==> config.mk <==
export PLATFORM = ihp-sg13g2
export DESIGN_NAME = sar_search
export DESIGN_NICKNAME = d
export VERILOG_FILES = /design/src/rtl/sar_search.sv
export SDC_FILE = /design/constraint.sdc
export NUM_CORES = 1
export LEC_CHECK = 0
export ABC_AREA = 1
export BUFFER_PORTS_ARGS = -buffer_cell sg13g2_buf_2
export CORE_AREA = 20 20 83 86
export DETAILED_ROUTE_END_ITERATION = 8
export DIE_AREA = 0 0 103 106
export GPL_ROUTABILITY_DRIVEN = 0
export PLACE_DENSITY = 0.69
export SYNTH_ARGS = -nofsm -noshare
export SYNTH_HDL_FRONTEND = slang
export SYNTH_SLANG_ARGS = --single-unit
==> constraint.sdc <==
create_clock -name clk -period 2 [get_ports clk]
set_input_delay 0.1 -clock clk [delete_from_list [all_inputs] [get_ports clk]]
set_output_delay 0.1 -clock clk [all_outputs]
set_load 0.02 [all_outputs]
==> src/rtl/sar_search.sv <==
`default_nettype none
// ============================================================================
//  Module      : sar_search
//  Description : Successive-approximation search controller. Drives the B
//                operand of an external magnitude comparator with `guess`
//                and narrows [lo, hi] from the comparator's one-hot
//                {gt, eq, lt} result, recovering the unknown A operand with
//                one probe per clock.
//  Ports       : clk    - rising-edge clock
//                rst_n  - asynchronous active-low reset
//                start  - request a new search (honoured only when idle)
//                cmp    - comparator result {A>guess, A==guess, A<guess}
//                guess  - current probe value (combinational from lo/hi)
//                busy   - search in progress
//                done   - one-cycle pulse when a search terminates
//                result - recovered A value, valid when found is high
//                found  - last search terminated on eq
//                err    - last search terminated on a non-one-hot cmp
//  Revision    : 1.0 - initial release
// ============================================================================
module sar_search #(
    parameter int W = 4
) (
    input  logic         clk,
    input  logic         rst_n,
    input  logic         start,
    input  logic [2:0]   cmp,
    output logic [W-1:0] guess,
    output logic         busy,
    output logic         done,
    output logic [W-1:0] result,
    output logic         found,
    output logic         err
);

    typedef enum logic [0:0] {
        S_IDLE   = 1'b0,
        S_SEARCH = 1'b1
    } state_t;

    localparam logic [W-1:0] c_one = W'(1);

    state_t         r_state;
    logic [W-1:0]   r_lo;
    logic [W-1:0]   r_hi;
    logic [W-1:0]   r_result;
    logic           r_found;
    logic           r_err;
    logic           r_done;

    logic [W:0]     w_sum;
    logic [W-1:0]   w_guess;

    // Midpoint is taken on a W+1 bit sum so lo+hi never wraps.
    assign w_sum   = {1'b0, r_lo} + {1'b0, r_hi};
    assign w_guess = W'(w_sum >> 1);

    always_ff @(posedge clk or negedge rst_n) begin
        if (!rst_n) begin
            r_state  <= S_IDLE;
            r_lo     <= '0;
            r_hi     <= '0;
            r_result <= '0;
            r_found  <= 1'b0;
            r_err    <= 1'b0;
            r_done   <= 1'b0;
        end else begin
            r_done <= 1'b0;
            case (r_state)
                S_IDLE: begin
                    if (start) begin
                        r_lo     <= '0;
                        r_hi     <= '1;
                        r_result <= '0;
                        r_found  <= 1'b0;
                        r_err    <= 1'b0;
                        r_state  <= S_SEARCH;
                    end
                end
                S_SEARCH: begin
                    case (cmp)
                        3'b010: begin
                            r_result <= w_guess;
                            r_found  <= 1'b1;
                            r_done   <= 1'b1;
                            r_state  <= S_IDLE;
                        end
                        3'b100: begin
                            // guess==hi with A still above it means the
                            // comparator is inconsistent; stop rather than
                            // push lo past the top of the range.
                            if (w_guess == r_hi) begin
                                r_found <= 1'b0;
                                r_done  <= 1'b1;
                                r_state <= S_IDLE;
                            end else begin
                                r_lo <= w_guess + c_one;
                            end
                        end
                        3'b001: begin
                            // Mirror guard: keeps hi from underflowing.
                            if (w_guess == r_lo) begin
                                r_found <= 1'b0;
                                r_done  <= 1'b1;
                                r_state <= S_IDLE;
                            end else begin
                                r_hi <= w_guess - c_one;
                            end
                        end
                        default: begin
                            r_err   <= 1'b1;
                            r_found <= 1'b0;
                            r_done  <= 1'b1;
                            r_state <= S_IDLE;
                        end
                    endcase
                end
                default: r_state <= S_IDLE;
            endcase
        end
    end

    assign guess  = w_guess;
    assign busy   = (r_state == S_SEARCH);
    assign done   = r_done;
    assign result = r_result;
    assign found  = r_found;
    assign err    = r_err;

endmodule
`default_nettype wire

==> impl_metrics.ini, run 1 <==
[layout]
fillers = 223
drive_gt1_share_pct = 18.2
instances_no_fill = 170
antennaDiodeCount = 0
final_nets = 178
final_common_cell = nand2_1
syn_to_final_growth_pct = 12.0
final_cell_mix = nand2_1 (33), inv_1 (23), buf_2 (22)

[logic_synthesis]
mappedNetlistNets = 151
ys_ff_latch = 16
avgSynthCellArea_um2 = 12.8
synth_area_leaders = dfrbpq_1 (42%), nand2_1 (13%), nand3_1 (7.8%)
yosys_warnings = 1
synth_cell_types = 15
synth_top_area_share_pct = 42.4
yosys.area.top_type = dfrbpq_1
syn_inst = 145
ys_seq_area_share_pct = 42.4
netlist_area_um2 = 1850

[die]
start_util_pct = 49.0
coreArea_um2 = 3770
nWellTaps = 0
io_pins = 18
fp.dieH_um = 106
die_area_um2 = 10900
die_w_um = 103
rows = 16

[pwr]
cellPowerDensity_nw_per_um2 = 809
combPwrFrac_pct = 52.1
internal-power_mw = 0.979
pwr-share-clk_pct = 7.1
p_sw_mw = 0.697
power.leakage_nw = 116
power.total_mw = 1.68
irDropWorstVdd_uv = 6680
swShare_pct = 41.6
pwr-share-seq_pct = 40.8

[placement]
hpwl_mm = 2.90
place_inst = 165
port_buffers = 17

[grt]
grt_antenna_before_repair = 0
grt_pass1_wl_mm = 5.84
first_global_vias = 958
grt_max_degree = 9
grt_use_total_pct = 5.04
grt-ovfl-total = 0

[sta]
setup_viol = 0
fmax_mhz = 638
hold_violations = 0
slew_headroom_pct = 86.6
period_share_pct = 78.4
skew_ns = 0.00124
drv_slew = 0
fin_tns_setup_ns = 0
worst_pin_slew_ns = 0.336
fin_crit_ns = 1.57
drv_fanout = 0
rsz0062_at_grt = false

[cts]
cts-root-buf = buf_2
cts.sinks = 16
cts_tree = done
cts_max_path_buffers = 2
cts_resized = 0
cts_setup_buffers = 0
clk_pin_slew_ns = 0.05
clock_latency_ns = 0.19
numCtsBuffers = 5
cts_hold_buffers = 0
htree_levels = 2

[critical_path]
critPathCaptureType = flip-flop
slowest_delay_ns = 0.32
critPathBufInv = 0
worstPathArrival_ns = 1.64
critical-path-top-delay-family = simple AND/OR/NAND/NOR gates
cp_slowest_cell = xnor2_1
path_cells = xnor2_1, xnor2_1, a21oi_1, nor2b_1, nand3_1, nand3_1, nand2_2, nand2_1, nand2_1
critical_path_class = reg -> reg
cp_max_fo = 7
cp_data_required_time_ns = 2.07
worstSetupStartpointType = flip-flop

[worst_hold_path]
min_path_type = in -> async

[detailed_routing]
ant_nets = 0
vias = 988
drc = 0
route.metal3.wl_mm = 1.58
drt-vias-per-instance = 5.81
routedLengthmetal2_mm = 1.84
wl_metal4_um = 177
dr.first_iter.drc_count = 77
first_pass_iters = 4
wire_per_inst_um = 21.1
wirelength_mm = 3.59

[status]
status = finished clean

[run]
maxCapViolCount = 0
-- worst reg2reg max path, stage delays in order, from the launching register on --
cell and delay, ns:
dfrbpq_1 0.24, xnor2_1 0.16, xnor2_1 0.32, a21oi_1 0.13, nor2b_1 0.10, nand3_1 0.06, nand3_1 0.24, nand2_2 0.10
nand2_1 0.06, nand2_1 0.04
-- sequential cells by signal, summed over array words and instances (netlist names) --
register / count
r_lo: 4
result: 4
r_hi: 4
err: 1
done: 1
busy: 1
found: 1
-- path summary, 6_finish.rpt --
path	slack [ns]	depth (start not counted)	to	start
max reg2reg	0.43	9	r_lo[2]$_DFFE_PN0P_	r_lo[1]$_DFFE_PN0P_
min reg2reg	0.30	2	result[0]$_DFFE_PN0P_	result[0]$_DFFE_PN0P_
max in group asynchronous	1.60	2	r_lo[0]$_DFFE_PN0P_	rst_n
max	0.43	9	r_lo[2]$_DFFE_PN0P_	r_lo[1]$_DFFE_PN0P_
min	0.08	1	found$_DFFE_PN0P_	rst_n
min in group clk	0.22	4	err$_DFFE_PN0P_	start
-- cell usage after synthesis, drive strengths merged --
cell type and number:
o21ai 11, xnor2 5, a21oi 5, mux2 1
xor2 2, a22oi 1, nor3 3, nor2b 5
nand2b 1, nor2 14, dfrbpq 16, nand3 16
nand2 42, inv 23
-- final cells by class --
cell class                 instances  area (um2)  area share, %
timing repair buffer              20         176           8.49
sequential                        16         784           37.8
inverter                          23         125           6.04
multi-input combinational        106         942           45.4
clock buffer                       5        45.4           2.19
-- power groups by stage --
| stage | clock, mW | combinational (mW) | sequential, mW |
|---|---|---|---|
| 6_report | 0.119 | 0.873 | 0.684 |
| 5_1_grt | 0.135 | 0.984 | 0.695 |
| 4_1_cts | 0.121 | 0.883 | 0.685 |
| 3_5_place_dp | 0 | 0.878 | 0.690 |
| 3_3_place_gp | 0 | 0.860 | 0.687 |
| 2_1_floorplan | 0 | 0.583 | 0.713 |
-- metrics by stage --
stage	worst slack, ns	instance area [um2]	hold slack, ns	util, %
global route	0.264	2070	0.0525	54.9
floorplan	0.749	1850	0.197	-
CTS	0.418	2070	0.0789	54.9
detailed placement	0.451	2030	0.278	53.7
finish	0.432	2070	0.0844	54.9
global placement	0.450	2030	0.274	53.7
-- kinds of logic (layout without fill, tap and decap cells) --
kind of cell | Yosys count | count (layout) | synth area share [%]
compound gates | 17 | 17 | 8.43
xor+xnor | 7 | 7 | 5.49
buf+inv | 23 | 48 | 6.76
flops | 16 | 16 | 42.4
mux | 1 | 1 | 0.980
simple gates | 81 | 81 | 36.0
-- per-layer routing --
layer | up-vias | GRT usage [%] | part of all wire (%)
Metal1 | 520 | - | -
Metal2 | 433 | 13.1 | 51
Metal4 | 0 | 0.0920 | 4.9
Metal3 | 35 | 7.74 | 44
Metal5 | - | 0 | 0
Power figures use the tool's default switching activity.
==> inputs of run 2 (changes only) <==
--- a/config.mk
+++ b/config.mk
@@ -11,7 +11,7 @@
 export DETAILED_ROUTE_END_ITERATION = 8
 export DIE_AREA = 0 0 103 106
 export GPL_ROUTABILITY_DRIVEN = 0
-export PLACE_DENSITY = 0.69
+export PLACE_DENSITY = 0.72
 export SYNTH_ARGS = -nofsm -noshare
 export SYNTH_HDL_FRONTEND = slang
 export SYNTH_SLANG_ARGS = --single-unit
==> constraint.sdc (replaced) <==
create_clock -name clk -period 1.26 [get_ports clk]
set_input_delay 0.063 -clock clk [delete_from_list [all_inputs] [get_ports clk]]
set_output_delay 0.063 -clock clk [all_outputs]
set_load 0.02 [all_outputs]
==> impl_metrics.ini, run 2 (synthesis gave the netlist of run 1 again) <==
[layout]
drive_gt1_share_pct = 26.1
final_nets = 207
design_area_um2 = 2370
fin_util_pct = 62.9
instances_no_fill = 199
final_cell_mix = buf_1 (27), nand2_1 (26), buf_2 (24)
antennaDiodeCount = 0
syn_to_final_growth_pct = 28.2
final_common_cell = buf_1

[pwr]
cellPowerDensity_nw_per_um2 = 1280
pwr-share-seq_pct = 34.7
combPwrFrac_pct = 59.2
pwr-share-clk_pct = 6.1
power.total_mw = 3.05
internal-power_mw = 1.81
p_sw_mw = 1.24
irDropWorstVdd_uv = 12100
swShare_pct = 40.7
power.leakage_nw = 99.5

[critical_path]
cp_data_required_time_ns = 1.32
worstSetupStartpointType = flip-flop
r2r-end = r_lo[3]$_DFFE_PN0P_
cp_slowest_cell = dfrbpq_2
critPathCaptureType = flip-flop
critical_path_class = reg -> reg
slowest_delay_ns = 0.20
cp_max_fo = 6
rr_startpoint = r_lo[0]$_DFFE_PN0P_
crit_start = r_lo[0]$_DFFE_PN0P_
worstPathArrival_ns = 1.45
ff2ff_setup_slack_ns = -0.12
path_cells = nand2_2, o21ai_1, buf_2, nand2_2, buf_1, nand3_1, nand3_1, nand2_1, nand3_1, nand3_1, buf_4, nand2_2, nand2_2, nand2_1
worst_r2r_path_depth = 14

[placement]
dp_slack_ns = -0.138
hpwl_mm = 3.10
place_inst = 183
port_buffers = 17
dpl_cell_area_um2 = 2160

[grt]
grt-ovfl-total = 0
first_global_vias = 1096
grt_max_degree = 9
grt_use_total_pct = 5.60
grt_pass1_wl_mm = 6.63
grt_antenna_before_repair = 0

[status]
status = complete, but fails checks
violations = negative setup slack

[run]
maxCapViolCount = 0

[die]
die_w_um = 103
start_util_pct = 49.0
nWellTaps = 0
coreArea_um2 = 3770
rows = 16
io_pins = 18
fp.dieH_um = 106
die_area_um2 = 10900

[detailed_routing]
wirelength_mm = 4.03
drc = 0
first_pass_iters = 4
ant_nets = 0
vias = 1110
wire_per_inst_um = 20.2
drt-vias-per-instance = 5.58
dr.first_iter.drc_count = 87

[worst_hold_path]
min_path_type = in -> async

[sta]
worst_pin_slew_ns = 0.281
fin_crit_ns = 1.38
drv_fanout = 0
setup_viol = 12
rsz0062_at_grt = true
drv_slew = 0
slew_headroom_pct = 88.8
hold_violations = 0
fmax_mhz = 724
holdWs_ns = 0.0565
skew_ns = 0.00590
period_share_pct = 110
fin_tns_setup_ns = -1.13
finalWorstSetupSlack_ns = -0.122

[cts]
clock_latency_ns = 0.18
clk_pin_slew_ns = 0.05
cts_tree = done
cts_max_path_buffers = 2
cts.sinks = 16
numCtsBuffers = 5
htree_levels = 2
cts-root-buf = buf_2
run 2: cell count changes in the layout (fill, tap and decap cells not counted), sizes merged:
cell | before | now
buf | 25 | 54
run 2: how the worst max path moves through the flow:
stage,end,slack (ns),cells past startpoint
floorplan,r_hi[1]$_DFFE_PN0P_,0.009,12
finish,r_lo[3]$_DFFE_PN0P_,-0.12,14
detailed placement,r_lo[0]$_DFFE_PN0P_,-0.14,9
global placement,r_hi[1]$_DFFE_PN0P_,-0.1,14
global route,r_hi[1]$_DFFE_PN0P_,-0.25,14
CTS,r_hi[1]$_DFFE_PN0P_,-0.08,15
run 2: power by group through the flow:
stage / clock network [mW] / logic [mW] / registers (mW)
after floorplan: 0 / 0.925 / 1.13
after global placement: 0 / 1.53 / 1.05
after detailed placement: 0 / 1.58 / 1.05
after CTS: 0.192 / 1.71 / 1.05
after global routing: 0.215 / 1.99 / 1.07
final: 0.185 / 1.80 / 1.06
run 2: area by class of cell:
| cell class | count | area (um2) |
|---|---|---|
| clock buffers | 5 | 45.4 |
| multi-input cells | 106 | 976 |
| repair buffers | 49 | 430 |
| fillers | 207 | 1400 |
| flip-flops and latches | 16 | 795 |
| inverters | 23 | 127 |
run 2: per-layer routing:
layer,part of all wire [%],vias up,track usage [%],wire (um)
Metal5,0,-,0,0
Metal4,5.3,0,0.322,213
Metal3,40,45,7.60,1600
Metal2,55,486,15.8,2220
Metal1,-,579,-,-
run 2: timing repair:
| item | CTS | global route |
|---|---|---|
| gates resized for setup | 9 | 11 |
| pin swaps | 9 | 7 |
| hold buffers | 0 | 0 |
| setup endpoints to repair | 13 | 14 |
| setup buffers | 9 | 2 |
run 2: worst max-delay path, delay by kind of cell (launching register included):
| kind | cells | cell delay, ns |
|---|---|---|
| buf+inv | 3 | 0.31 |
| compound gates | 1 | 0.10 |
| simple gates | 10 | 0.63 |
| flops | 1 | 0.20 |
